File: config.mk
export PLATFORM = asap7
export DESIGN_NAME = mem_stage
export DESIGN_NICKNAME = d
export VERILOG_FILES = /design/src/rtl/mem_pkg.sv /design/src/rtl/load_align.sv /design/src/rtl/mem_stage.sv
export SDC_FILE = /design/constraint.sdc
export NUM_CORES = 1
export LEC_CHECK = 0
export ABC_AREA = 1
export BUFFER_PORTS_ARGS = -buffer_cell BUFx2_ASAP7_75t_R
export CAP_MARGIN = 20
export CELL_PAD_IN_SITES_DETAIL_PLACEMENT = 1
export CELL_PAD_IN_SITES_GLOBAL_PLACEMENT = 1
export CORE_UTILIZATION = 39
export CORNER = BC
export DETAILED_ROUTE_END_ITERATION = 10
export MAX_ROUTING_LAYER = M5
export PLACE_DENSITY_LB_ADDON = 0.1
export SLEW_MARGIN = 25
export SYNTH_ARGS = -nofsm -noshare
export SYNTH_HDL_FRONTEND = slang
export SYNTH_SLANG_ARGS = --single-unit
File: constraint.sdc
# times in ps, capacitances in fF
create_clock -name clk -period 220 [get_ports clk]
set_input_delay 22 -clock clk [delete_from_list [all_inputs] [get_ports clk]]
set_output_delay 22 -clock clk [all_outputs]
set_load 1 [all_outputs]
File: src/rtl/mem_pkg.sv
// Shared types for the memory stage: op/size encodings, FSM states and size helpers.
package mem_pkg;

    typedef enum logic [1:0] {
        OP_NONE  = 2'b00,
        OP_LOAD  = 2'b01,
        OP_STORE = 2'b10,
        OP_RSVD  = 2'b11
    } mem_op_t;

    typedef enum logic [1:0] {
        SZ_1B = 2'b00,
        SZ_2B = 2'b01,
        SZ_4B = 2'b10,
        SZ_8B = 2'b11
    } mem_size_t;

    typedef enum logic [1:0] {
        IDLE  = 2'b00,
        REQ   = 2'b01,
        WAIT  = 2'b10,
        DRAIN = 2'b11
    } state_t;

    function automatic logic [3:0] size_bytes(input mem_size_t sz);
        return 4'd1 << sz;
    endfunction

    function automatic logic [7:0] size_mask(input mem_size_t sz);
        logic [7:0] m;
        case (sz)
            SZ_1B:   m = 8'h01;
            SZ_2B:   m = 8'h03;
            SZ_4B:   m = 8'h0F;
            default: m = 8'hFF;
        endcase
        return m;
    endfunction

endpackage

File: src/rtl/load_align.sv
// Load data alignment: pick the addressed bytes out of the aligned word and zero/sign-extend them.
module load_align
    import mem_pkg::*;
#(
    parameter int DATA_W = 64
) (
    input  logic [2:0]        i_off,
    input  mem_size_t         i_size,
    input  logic              i_sext,
    input  logic [DATA_W-1:0] i_word,
    output logic [DATA_W-1:0] o_data
);

    logic [DATA_W-1:0] w_shifted;

    assign w_shifted = i_word >> {i_off, 3'b000};

    always_comb begin
        o_data = w_shifted;
        case (i_size)
            SZ_1B:   o_data = {{(DATA_W-8){i_sext & w_shifted[7]}},   w_shifted[7:0]};
            SZ_2B:   o_data = {{(DATA_W-16){i_sext & w_shifted[15]}}, w_shifted[15:0]};
            SZ_4B:   o_data = {{(DATA_W-32){i_sext & w_shifted[31]}}, w_shifted[31:0]};
            default: o_data = w_shifted;
        endcase
    end

endmodule

File: src/rtl/mem_stage.sv
// Memory stage: accepts one executed op per handshake, runs loads/stores on a req/resp port
// and emits a one-cycle writeback pulse. Handshake: an op is taken on a clock edge where
// exe_mem=1 and the stage is IDLE; mem_blocked (registered-state only) tells execute to hold.
module mem_stage
    import mem_pkg::*;
#(
    parameter int DATA_W  = 64,
    parameter int REG_W   = 4,
    parameter int TIMEOUT = 255
) (
    input  logic              clk,
    input  logic              rst_n,
    input  logic              exe_mem,
    input  logic [DATA_W-1:0] result,
    input  logic [31:0]       rflags,
    input  logic [1:0]        mem_op,
    input  logic [1:0]        mem_size,
    input  logic              mem_sext,
    input  logic [DATA_W-1:0] store_data,
    input  logic [REG_W-1:0]  dest_reg,
    output logic              mem_blocked,
    output logic              mem_req,
    output logic              mem_req_we,
    output logic [DATA_W-1:0] mem_req_addr,
    output logic [DATA_W-1:0] mem_req_data,
    output logic [7:0]        mem_req_be,
    input  logic              mem_req_ready,
    input  logic              mem_resp_valid,
    input  logic [DATA_W-1:0] mem_resp_data,
    output logic              wb_valid,
    output logic              wb_we,
    output logic [REG_W-1:0]  wb_dest,
    output logic [DATA_W-1:0] wb_data,
    output logic [31:0]       wb_rflags,
    output logic              wb_fault,
    output logic [1:0]        dbg_state
);

    localparam int CNT_W = $clog2(TIMEOUT + 1);

    state_t            r_state, w_state_nxt;
    logic [CNT_W-1:0]  r_cnt, w_cnt_nxt;

    logic              r_is_load;
    logic [2:0]        r_off;
    mem_size_t         r_size;
    logic              r_sext;
    logic [REG_W-1:0]  r_dest;
    logic [31:0]       r_rflags;

    logic              w_wb_valid, w_wb_we, w_wb_fault;
    logic [REG_W-1:0]  w_wb_dest;
    logic [DATA_W-1:0] w_wb_data;
    logic [31:0]       w_wb_rflags;

    mem_op_t           w_op;
    mem_size_t         w_size;
    logic              w_accept, w_is_mem, w_misalign;
    logic [DATA_W-1:0] w_load_data;

    assign w_op       = mem_op_t'(mem_op);
    assign w_size     = mem_size_t'(mem_size);
    assign w_accept   = exe_mem && (r_state == IDLE);
    assign w_is_mem   = (w_op == OP_LOAD) || (w_op == OP_STORE);
    assign w_misalign = ({1'b0, result[2:0]} + size_bytes(w_size)) > 4'd8;

    assign mem_blocked = (r_state != IDLE);
    assign mem_req     = (r_state == REQ);
    assign dbg_state   = r_state;

    load_align #(.DATA_W(DATA_W)) u_load_align (
        .i_off  (r_off),
        .i_size (r_size),
        .i_sext (r_sext),
        .i_word (mem_resp_data),
        .o_data (w_load_data)
    );

    always_ff @(posedge clk or negedge rst_n) begin
        if (!rst_n) begin
            r_state <= IDLE;
            r_cnt   <= '0;
        end else begin
            r_state <= w_state_nxt;
            r_cnt   <= w_cnt_nxt;
        end
    end

    // Response is checked before the timeout so a reply in the last WAIT cycle still counts.
    always_comb begin
        w_state_nxt = r_state;
        w_cnt_nxt   = r_cnt;
        w_wb_valid  = 1'b0;
        w_wb_we     = 1'b0;
        w_wb_fault  = 1'b0;
        w_wb_dest   = r_dest;
        w_wb_data   = '0;
        w_wb_rflags = r_rflags;
        case (r_state)
            IDLE: begin
                w_wb_dest   = dest_reg;
                w_wb_rflags = rflags;
                if (exe_mem) begin
                    if (!w_is_mem) begin
                        w_wb_valid = 1'b1;
                        w_wb_we    = 1'b1;
                        w_wb_data  = result;
                    end else if (w_misalign) begin
                        w_wb_valid = 1'b1;
                        w_wb_fault = 1'b1;
                    end else begin
                        w_state_nxt = REQ;
                    end
                end
            end
            REQ: begin
                if (mem_req_ready) begin
                    if (r_is_load) begin
                        w_state_nxt = WAIT;
                        w_cnt_nxt   = '0;
                    end else begin
                        w_state_nxt = IDLE;
                        w_wb_valid  = 1'b1;
                    end
                end
            end
            WAIT: begin
                if (mem_resp_valid) begin
                    w_state_nxt = IDLE;
                    w_wb_valid  = 1'b1;
                    w_wb_we     = 1'b1;
                    w_wb_data   = w_load_data;
                end else if (r_cnt == CNT_W'(TIMEOUT - 1)) begin
                    w_state_nxt = DRAIN;
                    w_wb_valid  = 1'b1;
                    w_wb_fault  = 1'b1;
                end else begin
                    w_cnt_nxt = r_cnt + CNT_W'(1);
                end
            end
            DRAIN: begin
                if (mem_resp_valid) begin
                    w_state_nxt = IDLE;
                end
            end
            default: w_state_nxt = IDLE;
        endcase
    end

    // Capture happens only in IDLE, so the request payload is frozen for the whole REQ phase.
    always_ff @(posedge clk or negedge rst_n) begin
        if (!rst_n) begin
            r_is_load    <= 1'b0;
            r_off        <= '0;
            r_size       <= SZ_1B;
            r_sext       <= 1'b0;
            r_dest       <= '0;
            r_rflags     <= '0;
            mem_req_we   <= 1'b0;
            mem_req_addr <= '0;
            mem_req_data <= '0;
            mem_req_be   <= '0;
        end else if (w_accept) begin
            r_is_load    <= (w_op == OP_LOAD);
            r_off        <= result[2:0];
            r_size       <= w_size;
            r_sext       <= mem_sext;
            r_dest       <= dest_reg;
            r_rflags     <= rflags;
            mem_req_we   <= (w_op == OP_STORE);
            mem_req_addr <= {result[DATA_W-1:3], 3'b000};
            mem_req_data <= store_data << {result[2:0], 3'b000};
            mem_req_be   <= size_mask(w_size) << result[2:0];
        end
    end

    always_ff @(posedge clk or negedge rst_n) begin
        if (!rst_n) begin
            wb_valid  <= 1'b0;
            wb_we     <= 1'b0;
            wb_fault  <= 1'b0;
            wb_dest   <= '0;
            wb_data   <= '0;
            wb_rflags <= '0;
        end else begin
            wb_valid  <= w_wb_valid;
            wb_we     <= w_wb_we;
            wb_fault  <= w_wb_fault;
            wb_dest   <= w_wb_valid ? w_wb_dest : '0;
            wb_data   <= w_wb_data;
            wb_rflags <= w_wb_valid ? w_wb_rflags : '0;
        end
    end

endmodule

==> run_results.csv, run 1 <==
group,metric,value,unit
status,status,"complete, but fails checks",
clock_network,clock_tree_from_tritoncts,"built",
yosys,synth_cell_types,38,
drt,vias_per_cell,6.71,
drt,route.detailed.drc,0,
grt,via_count_of_the_first_global_routing_pass,22400,
die,fp.dieArea,765,sq um
clock_network,clock_latency_on_the_worst_skew_pair,67,ps
grt,overflow,0,
timing,grt_setup_unrepaired,"yes",
place,port_buffers,478,
setup_path,worstSetupPathType,"reg -> reg",
yosys,post_synth_main_area_contributors,"DFFASRHQNx1, AO21x1, NOR2x1",
yosys,synthMostInstantiatedCell,"INVx1",
die,starting_density_of_the_core,39.5,%
timing,timing.final.ws_setup,-47.9,ps
layout,stdcell_area,361,sq um
die,die_y,27.7,um
setup_path,worstPathMaxFanout,91,
timing,final-hold-violation-count,0,
yosys,synth_cells,1970,
drt,drt_wl_total,8910,um
yosys,netlist_area,257,sq um
grt,pin_count_of_the_biggest_net_entering_global_routing,92,
place,dp.final_hpwl,6340,um
drt,detail_route.iter0.violations,555,
min_path,hold_path_class,"in -> reg",
pwr,leakage,178,nW
drt,number_of_nets_with_antenna_violations_after_detailed_routing,0,
place,gp_congestion,0.669,
grt,global_route.usage.total,17.9,%
layout,n_fill_cell,5113,
pwr,power.switching_fraction,40.7,%
drt,wire_per_inst,2.55,um
place,dp_slack,3.46,ps
pwr,design_power_total,0.0115,W
timing,post-route-min-period,268,ps
layout,drive_above_1_share,41.0,%
timing,setup_violations,61,
clock_network,cts.root.buffer_cell,"BUFx8",
yosys,share_of_flip_flops_with_an_asynchronous_set_or_reset_after_synthesis,100,%
die,floorplan.io_pins,482,
clock_network,clock_sink_count,290,
setup_path,cp-end-kind,"flop",
setup_path,worst-endpoint-arrival,320,ps
job,cap_violations,0,
layout,finish.utilization,55.5,%
place,cell_area_after_placement,314,sq um
yosys,synth.top_cell.area_share,42.8,%
timing,max_slew.worst_pin.slew,277,ps
clock_network,cts-buffers-inserted,18,
drt,drt_first_pass_iters,4,
drt,total_via_count_in_the_routed_design,23500,
yosys,synth_flop_cell,"DFFASRHQNx1",
timing,max_slew_margin,13.4,%
status,violations,"negative setup slack",
pwr,combinational_fraction_of_design_power,57.0,%
yosys,synth_top_cells_by_count,"INVx1, DFFASRHQNx1, AO21x1",
layout,antenna_cells_inserted,0,
die,core.rowCount,94,
yosys,ys_seq_area_share,42.8,%
yosys,synth_seq_cells,290,
clock_network,cts_buffer_depth,3,
timing,final_max_slew_viol_count,0,
layout,synthToLayoutAreaGrowth,40.4,%
die,floorplan.core_area,650,sq um
pwr,power.net_switching,0.00467,W
timing,final_min_period_over_clock_period,122,%
timing,maxClockFrequency,3730,MHz
clock_network,clkTransAtPathRegs,16,ps
yosys,cell_taking_the_most_area_after_synthesis,"DFFASRHQNx1",
timing,hold-worst-slack,4.07,ps
clock_network,number_of_levels_the_h_tree_was_split_into,1,
layout,multi_input_area,121,sq um
die,die_w,27.7,um
grt,grt_first_pass_wirelength,13300,um
pwr,powerDensity,31800,nW/um^2
pwr,power_frac_clock,14.1,%
setup_path,critPathRequiredTime,272,ps
pwr,power_report.internal_total,0.00680,W
setup_path,worstSetupStartpointType,"flop",
layout,final_net_count,3490,
yosys,syn-mean-instance-area,0.130,sq um
timing,clock_skew,5.96,ps
pwr,max_ir_drop_vdd,10700,uV
layout,seq_area,110,sq um
pwr,power_frac_seq,28.9,%
yosys,yosys_warn_count,1,
-- area by class of cell --
class	instances	area share (%)
Timing Repair Buffer	1118	24.3
Clock buffer	26	1.87
Multi-Input combinational cell	1189	33.6
Tap cell	236	1.91
Inverter	342	4.19
Clock inverter	5	0.121
Tie cell	293	3.55
Sequential cell	290	30.5
-- layer usage --
metal | wire, um | GRT usage [%] | vias up
M1 | - | - | 8589
M2 | 3360 | 33.1 | 13000
M3 | 4190 | 27.4 | 1546
M4 | 1020 | 3.92 | 295
M5 | 335 | 2.88 | 0
M6 | 0 | - | 0
M7 | 0 | - | -
-- cells in the final DEF (no fill, tap or decap), types with 88 or more instances in the layout --
cell	count
INVx1	335
OAI21x1	124
OA21x2	88
NAND2x1	154
AOI21x1	113
TIEHIx1	290
BUFx2	990
NOR2x1	211
DFFASRHQNx1	290
AO21x1	226
-- stage by stage --
step	TNS (ps)	instances
floorplan	0	2261
global placement	0	2951
detailed placement	0	2951
CTS	0	3494
global route	-181	3499
finish	-1351	3499
-- flip-flops by register name (all words and copies together), names as in the netlist, 8 cells and up --
signal        cells
wb_rflags        32
wb_data          64
r_rflags         32
mem_req_data     64
mem_req_be        8
r_cnt             8
mem_req_addr     61
-- final timing paths --
check                                     startpoint                            to  slack [ps]  cells past startpoint
min in group asynchronous                      rst_n  mem_req_data[15]$_DFFE_PN0P_           9                      5
setup reg to reg            dbg_state[1]$_DFFE_PN0P_      r_rflags[16]$_DFFE_PN0P_         -48                      6
hold reg to reg            mem_req_be[6]$_DFFE_PN0P_     mem_req_be[6]$_DFFE_PN0P_          39                      1
setup / recovery            dbg_state[1]$_DFFE_PN0P_      r_rflags[16]$_DFFE_PN0P_         -48                      6
hold / removal                      mem_resp_data[6]          wb_data[6]$_DFF_PN0_           4                      6
max in group asynchronous                      rst_n          r_cnt[0]$_DFFE_PN0P_         117                      7
-- power by group through the flow --
stage | registers (W) | clock network [W] | logic (W)
after floorplan | 0.00327 | 0 | 0.00420
after global placement | 0.00333 | 0 | 0.00577
after detailed placement | 0.00335 | 0 | 0.00581
after CTS | 0.00330 | 0.00163 | 0.00638
after global routing | 0.00335 | 0.00168 | 0.00680
final | 0.00332 | 0.00161 | 0.00653
-- cell families (layout without fill, tap and decap cells) --
kind of cell    count (synthesis)  after routing  synth area share (%)
compound gates                649            649                  27.1
buf+inv                       489           1491                  10.3
flops                         290            290                  42.8
other cells                     2            293                0.0341
simple gates                  538            538                  19.6
xor+xnor                        2              2                 0.125
-- critical path, stage by stage, from the launching register on --
cell and delay, ps:
DFFASRHQNx1 42, BUFx3 20, AND3x4 29, BUFx24 25, NOR2x1 24, AO21x1 16, BUFx2 14
-- what timing repair did --
action,4_1_cts,5_1_grt
resized for setup,1,24
hold buffers,510,0
hold endpoints to repair,403,0
pin swaps,0,2
setup buffers,2,3
setup endpoints to repair,2,94
(Power assumes the default switching activity.)
==> run 2: changes to the inputs <==
Settings changed: ABC_AREA 1 to 0, CORE_ASPECT_RATIO from default to 0.75, SKIP_LAST_GASP from default to 1.
==> run 2 against run 1 <==
Against the previous run: maximum frequency up 15%; highest routed layer unchanged; the flow still finishes with violations (negative setup slack); sequential share of layout area up 2.0 points; die area shrank 5.4%; via count fell by 0.61%; largest power group unchanged; non-clock buffer count down 74; cell count is 8.1% lower; sequential power is 2% lower; total power shrank 7.0%.
==> run_results.csv, run 2 <==
group,metric,value,unit
status,status,"complete, but fails checks",
status,violations,"negative setup slack",
layout,commonest_non_fill_non_tap_cells_in_the_layout,"BUFx2, INVx1, DFFASRHQNx1, TIEHIx1, AO21x1",
yosys,synth_comb_area_leader,"compound AO/OA/AOI/OAI gates",
yosys,synth_compound_gate_area_share,29.6,%
drt,detail_route.iter0.violations,685,
yosys,synthMostInstantiatedCell,"INVx1",
job,cap_violations,0,
clock_network,cts-buffers-inserted,17,
place,port_buffers,478,
yosys,ys_seq_area_share,45.5,%
clock_network,clock_tree_from_tritoncts,"built",
die,floorplan.core_area,612,sq um
drt,wire_per_inst,2.73,um
clock_network,clock_sink_count,290,
min_path,hold_path_class,"in -> reg",
layout,synthToLayoutAreaGrowth,40.4,%
drt,route.detailed.drc,0,
grt,grt_first_pass_wirelength,12600,um
die,floorplan.io_pins,482,
yosys,xor_xnor_share_of_the_synthesized_area,0.266,%
clock_network,number_of_levels_the_h_tree_was_split_into,1,
timing,timing.final.ws_setup,-12.4,ps
yosys,synthSimpleGateAreaFrac,14.6,%
place,gp_congestion,0.664,
timing,clock_skew,7.20,ps
yosys,netlist_area,242,sq um
setup_path,critPathRequiredTime,282,ps
grt,overflow,0,
die,fp.dieArea,724,sq um
yosys,yosys_warn_count,1,
grt,pin_count_of_the_biggest_net_entering_global_routing,63,
clock_network,cts_buffer_depth,3,
die,core.rowCount,79,
yosys,post_synth_main_area_contributors,"DFFASRHQNx1, AO21x1, OA211x2",
yosys,synth_top_cells_by_count,"INVx1, DFFASRHQNx1, AO21x1",
drt,number_of_nets_with_antenna_violations_after_detailed_routing,0,
pwr,design_power_total,0.0107,W
setup_path,cp-end-kind,"flop",
timing,final-hold-violation-count,0,
grt,via_count_of_the_first_global_routing_pass,21300,
timing,final_min_period_over_clock_period,106,%
layout,layout_top_registers,"mem_req_data (64), wb_data (64), mem_req_addr (61)",
yosys,syn-mean-instance-area,0.134,sq um
yosys,synth_seq_cells,290,
pwr,leakage,174,nW
clock_network,clkTransAtPathRegs,16,ps
layout,antenna_cells_inserted,0,
setup_path,worstPathMaxFanout,52,
layout,final_common_cell,"BUFx2",
yosys,synth.top_cell.area_share,45.5,%
clock_network,cts.root.buffer_cell,"BUFx8",
place,dp.final_hpwl,6170,um
timing,max_slew_margin,56.0,%
die,die_y,23.6,um
timing,final_max_slew_viol_count,0,
grt,global_route.usage.total,18.1,%
timing,hold-worst-slack,3.87,ps
timing,post-route-min-period,232,ps
die,starting_density_of_the_core,39.5,%
timing,maxClockFrequency,4300,MHz
yosys,cell_taking_the_most_area_after_synthesis,"DFFASRHQNx1",
setup_path,worstSetupStartpointType,"flop",
drt,drt_wl_total,8780,um
drt,total_via_count_in_the_routed_design,23300,
clock_network,clock_latency_on_the_worst_skew_pair,69,ps
yosys,share_of_flip_flops_with_an_asynchronous_set_or_reset_after_synthesis,100,%
setup_path,worst-endpoint-arrival,295,ps
yosys,synth_cells,1796,
timing,grt_setup_unrepaired,"yes",
layout,n_fill_cell,4674,
drt,drt_first_pass_iters,4,
pwr,max_ir_drop_vdd,9970,uV
timing,setup_violations,94,
drt,vias_per_cell,7.25,
yosys,synth_adder_area_share,0,%
layout,final_net_count,3246,
timing,max_slew.worst_pin.slew,141,ps
yosys,synth_cell_types,34,
setup_path,worstSetupPathType,"reg -> reg",
pwr,powerDensity,31500,nW/um^2
die,die_w,30.7,um
yosys,synth_flop_cell,"DFFASRHQNx1",
layout,drive_above_1_share,48.5,%
==> run 2: changes by cell type in the layout (fill, tap and decap cells not counted), moves of 23 or more <==
cell,delta
NAND2x1,-24
NOR2x1,-165
BUFx2,-82
OA21x2,-31
AND3x1,-23
NOR3x1,-33
OR2x2,+26
AND2x2,+79
AO32x1,+48
INVx1,-34
OA211x2,+129
AOI21x1,-62
OAI21x1,-107
==> run 2: kinds of logic (layout without fill, tap and decap cells) <==
group | count (synthesis) | after routing
AND/OR/NAND/NOR | 401 | 401
AO/OA/AOI/OAI | 652 | 652
XOR/XNOR | 4 | 4
other | 2 | 293
flip-flops | 290 | 290
buffers and inverters | 447 | 1379
==> run 2: layout make-up <==
| type | instances | area, sq um | share of cell area [%] |
|---|---|---|---|
| clock inverter | 8 | 1.04 | 0.305 |
| tap | 198 | 5.77 | 1.70 |
| sequential | 290 | 110 | 32.4 |
| inverter | 305 | 13.4 | 3.96 |
| clock buffer | 22 | 5.69 | 1.68 |
| tie | 293 | 12.8 | 3.78 |
| multi-input combinational | 1057 | 108 | 31.8 |
| timing repair buffer | 1044 | 82.4 | 24.3 |
==> run 2: where the power goes <==
| part | switching (W) | total, W | internal, W |
|---|---|---|---|
| Sequential | 0.000424 | 0.00325 | 0.00283 |
| Clock | 0.000768 | 0.00151 | 0.000746 |
| Combinational | 0.00287 | 0.00589 | 0.00302 |
==> run 2: what timing repair did <==
item,4_1_cts,5_1_grt
gates cloned,1,7
setup buffers,8,25
pin swaps,5,28
endpoints found under the hold margin,323,9
resized for setup,6,42
endpoints found under the setup margin,87,127
hold buffers,418,11
==> run 2: final timing paths <==
path | start | end | slack [ps] | cells past startpoint
min in group asynchronous | rst_n | r_off[1]$_DFFE_PN0P_ | 8 | 5
min | mem_req_ready | r_cnt[5]$_DFFE_PN0P_ | 4 | 5
min reg2reg | mem_req_data[10]$_DFFE_PN0P_ | mem_req_data[10]$_DFFE_PN0P_ | 39 | 1
max | dbg_state[0]$_DFFE_PN0P_ | wb_data[57]$_DFF_PN0_ | -12 | 6
max reg2reg | dbg_state[0]$_DFFE_PN0P_ | wb_data[57]$_DFF_PN0_ | -12 | 6
max in group asynchronous | rst_n | mem_req_addr[29]$_DFFE_PN0P_ | 150 | 6
==> run 2: metal layers <==
| metal | GRT usage [%] | wire [um] | vias to the layer above |
|---|---|---|---|
| M1 | - | - | 8171 |
| M7 | - | 0 | - |
| M4 | 3.97 | 1040 | 383 |
| M6 | - | 0 | 0 |
| M5 | 3.75 | 432 | 0 |
| M2 | 32.9 | 3190 | 13000 |
| M3 | 27.6 | 4120 | 1776 |
==> run 2: metrics by stage <==
stage	worst slack [ps]	util (%)	cell area, sq um	cells	setup TNS, ps
3_5_place_dp	-4.79	48.2	295	2716	-111
4_1_cts	-4.59	54.5	333	3173	-173
2_1_floorplan	4.10	-	254	2087	0
3_3_place_gp	0.943	48.2	295	2716	0
6_report	-12.4	55.4	339	3217	-561
5_1_grt	-10.9	55.4	339	3217	-705
==> run 2: critical path: stages (launching register included) <==
cell and delay (ps):
DFFASRHQNx1 45, BUFx3 19, AND3x4 23, AND2x2 20
BUFx12f 15, AO32x1 46, OA21x2 17
==> run 3: changes to the inputs <==
Settings changed: CORE_UTILIZATION 39 to 43.
Clock period 220 ps to 250 ps, I/O delays scaled along.
==> run 3 against run 2 <==
Against the previous run: the run still ends with negative setup slack unresolved; flip-flop and latch count did not move; non-clock buffer count decreased by 124; count of clock-buffer cells in the layout up 1; clock skew up 0.22 ps; critical path depth is 2 lower; sequential share of layout area grew 1.4 points; largest cell class unchanged; largest power group unchanged; highest routed layer unchanged.
==> run_results.csv, run 3 (synthesized netlist as in run 2, its figures left out) <==
group,metric,value,unit
setup_path,worstSetupStartpointType,"flop",
setup_path,crit_reg_reg_startpoint,"dbg_state[1]$_DFFE_PN0P_",
layout,layout_top_registers,"mem_req_data (64), wb_data (64), mem_req_addr (61)",
timing,maxClockFrequency,3940,MHz
pwr,max_ir_drop_vdd,13400,uV
clock_network,clkTransAtPathRegs,18,ps
setup_path,critPathRequiredTime,225,ps
drt,number_of_nets_with_antenna_violations_after_detailed_routing,0,
setup_path,worstPathMaxFanout,51,
clock_network,cts.root.buffer_cell,"BUFx8",
grt,overflow,0,
layout,final_net_count,3122,
timing,hold-worst-slack,0.818,ps
clock_network,clock_tree_from_tritoncts,"built",
timing,max_slew_margin,34.5,%
timing,clock_skew,7.41,ps
drt,routed-wl-m4,1110,um
timing,grt_setup_unrepaired,"yes",
grt,pin_count_of_the_biggest_net_entering_global_routing,79,
timing,final_min_period_over_clock_period,101,%
setup_path,worst_setup_path_startpoint,"dbg_state[1]$_DFFE_PN0P_",
clock_network,number_of_levels_the_h_tree_was_split_into,1,
drt,total_via_count_in_the_routed_design,22400,
clock_network,clock_sink_count,290,
drt,drt_wl_total,8670,um
die,floorplan.core_area,553,sq um
setup_path,worst_path_largest_cell_delay,44,ps
job,cap_violations,0,
timing,max_slew.worst_pin.slew,209,ps
timing,timing.final.ws_setup,-3.67,ps
setup_path,path_cells,"BUFx3, NAND2x2, BUFx6f, BUFx2",
layout,n_fill_cell,4290,
clock_network,clock_latency_on_the_worst_skew_pair,69,ps
timing,post-route-min-period,254,ps
die,core.rowCount,75,
drt,wl_m3,4150,um
setup_path,worstSetupPathType,"reg -> out",
clock_network,post_cts_resized,0,
pwr,powerDensity,27500,nW/um^2
drt,vias_per_cell,7.27,
die,die_w,29.4,um
setup_path,worst-endpoint-arrival,229,ps
drt,detail_route.iter0.violations,583,
die,floorplan.io_pins,482,
timing,setup_violations,1,
grt,grt_first_pass_wirelength,12600,um
die,starting_density_of_the_core,43.6,%
die,die_y,22.5,um
pwr,design_power_total,0.00894,W
layout,antenna_cells_inserted,0,
layout,seq_area,110,sq um
layout,commonest_non_fill_non_tap_cells_in_the_layout,"BUFx2, INVx1, DFFASRHQNx1, TIEHIx1, AO21x1",
setup_path,cp-end-kind,"output pin",
layout,synthToLayoutAreaGrowth,34.6,%
setup_path,timing.reg2reg.setup_slack,6,ps
place,gp_congestion,0.662,
layout,final_common_cell,"BUFx2",
grt,global_route.usage.total,19.8,%
timing,final-hold-violation-count,0,
min_path,hold_path_class,"in -> reg",
status,status,"complete, but fails checks",
min_path,holdCritStartpoint,"store_data[31]",
die,fp.dieArea,661,sq um
place,port_buffers,478,
drt,wire_per_inst,2.82,um
place,dp_slack,7.52,ps
layout,multi_input_area,108,sq um
setup_path,cell_with_the_largest_stage_delay_on_the_worst_path,"DFFASRHQNx1",
pwr,leakage,162,nW
clock_network,cts-buffers-inserted,17,
drt,route.detailed.drc,0,
drt,detail_route.wirelength.m2,2970,um
clock_network,cts_buffer_depth,3,
timing,final_max_slew_viol_count,0,
drt,drt_first_pass_iters,4,
status,violations,"negative setup slack",
layout,drive_above_1_share,45.8,%
grt,via_count_of_the_first_global_routing_pass,21100,
place,dp.final_hpwl,6000,um
==> run 3: cell count changes in the layout (fill, tap and decap cells not counted), moves of 3 or more <==
| cell | delta |
|---|---|
| BUFx4 | -3 |
| BUFx6f | -10 |
| AND2x2 | +4 |
| AO22x1 | +4 |
| AND2x4 | -4 |
| INVx5 | -4 |
| BUFx2 | -51 |
| BUFx12f | -8 |
| AO22x2 | -4 |
| BUFx3 | -46 |
==> run 3: timing repair <==
action,in CTS,in global routing
hold endpoints to repair,304,7
setup buffers,1,3
hold buffers,370,7
endpoints found under the setup margin,1,28
cloned,0,0
==> run 3: layer usage <==
metal | share of wire, % | GRT usage [%] | vias up
M1 | - | - | 7918
M2 | 34 | 35.2 | 12400
M3 | 48 | 30.1 | 1737
M7 | 0 | - | -
M6 | 0 | - | 0
M4 | 13 | 5.04 | 356
M5 | 5.0 | 4.34 | 0
==> run 3: final cells by class <==
cell class                 count  area share [%]
tap                          188            1.69
sequential                   290            33.8
inverter                     305            4.12
clock inverter                 2           0.152
clock buffer                  23            1.79
tie                          293            3.94
timing repair buffer         920            21.4
multi-input combinational   1057            33.1
==> run 3: report_power, final <==
| group | switching [W] | internal (W) | total (W) |
|---|---|---|---|
| clock network | 0.000639 | 0.000655 | 0.00129 |
| logic | 0.00247 | 0.00232 | 0.00478 |
| registers | 0.000374 | 0.00249 | 0.00287 |
==> run 3: final timing paths <==
path,depth (start not counted),to
max,4,mem_blocked
min,5,mem_req_data[31]$_DFFE_PN0P_
max reg2reg,6,wb_data[8]$_DFF_PN0_
min reg2reg,1,mem_req_data[15]$_DFFE_PN0P_
max in group asynchronous,5,mem_req_data[12]$_DFFE_PN0P_
min in group asynchronous,5,wb_data[53]$_DFF_PN0_
==> run 3: per-stage QoR <==
| stage | area (sq um) | setup TNS, ps | util, % | instances |
|---|---|---|---|---|
| floorplan | 254 | 0 | - | 2087 |
| global placement | 291 | 0 | 52.6 | 2672 |
| detailed placement | 291 | 0 | 52.6 | 2672 |
| CTS | 324 | 0 | 58.6 | 3068 |
| global route | 325 | -10.7 | 58.8 | 3078 |
| finish | 325 | -3.67 | 58.8 | 3078 |
==> run 3: critical path, delay by kind of cell, from the launching register on <==
kind	cells	cell delay, ps
buffers and inverters	3	74
AND/OR/NAND/NOR	1	15
flip-flops	1	44
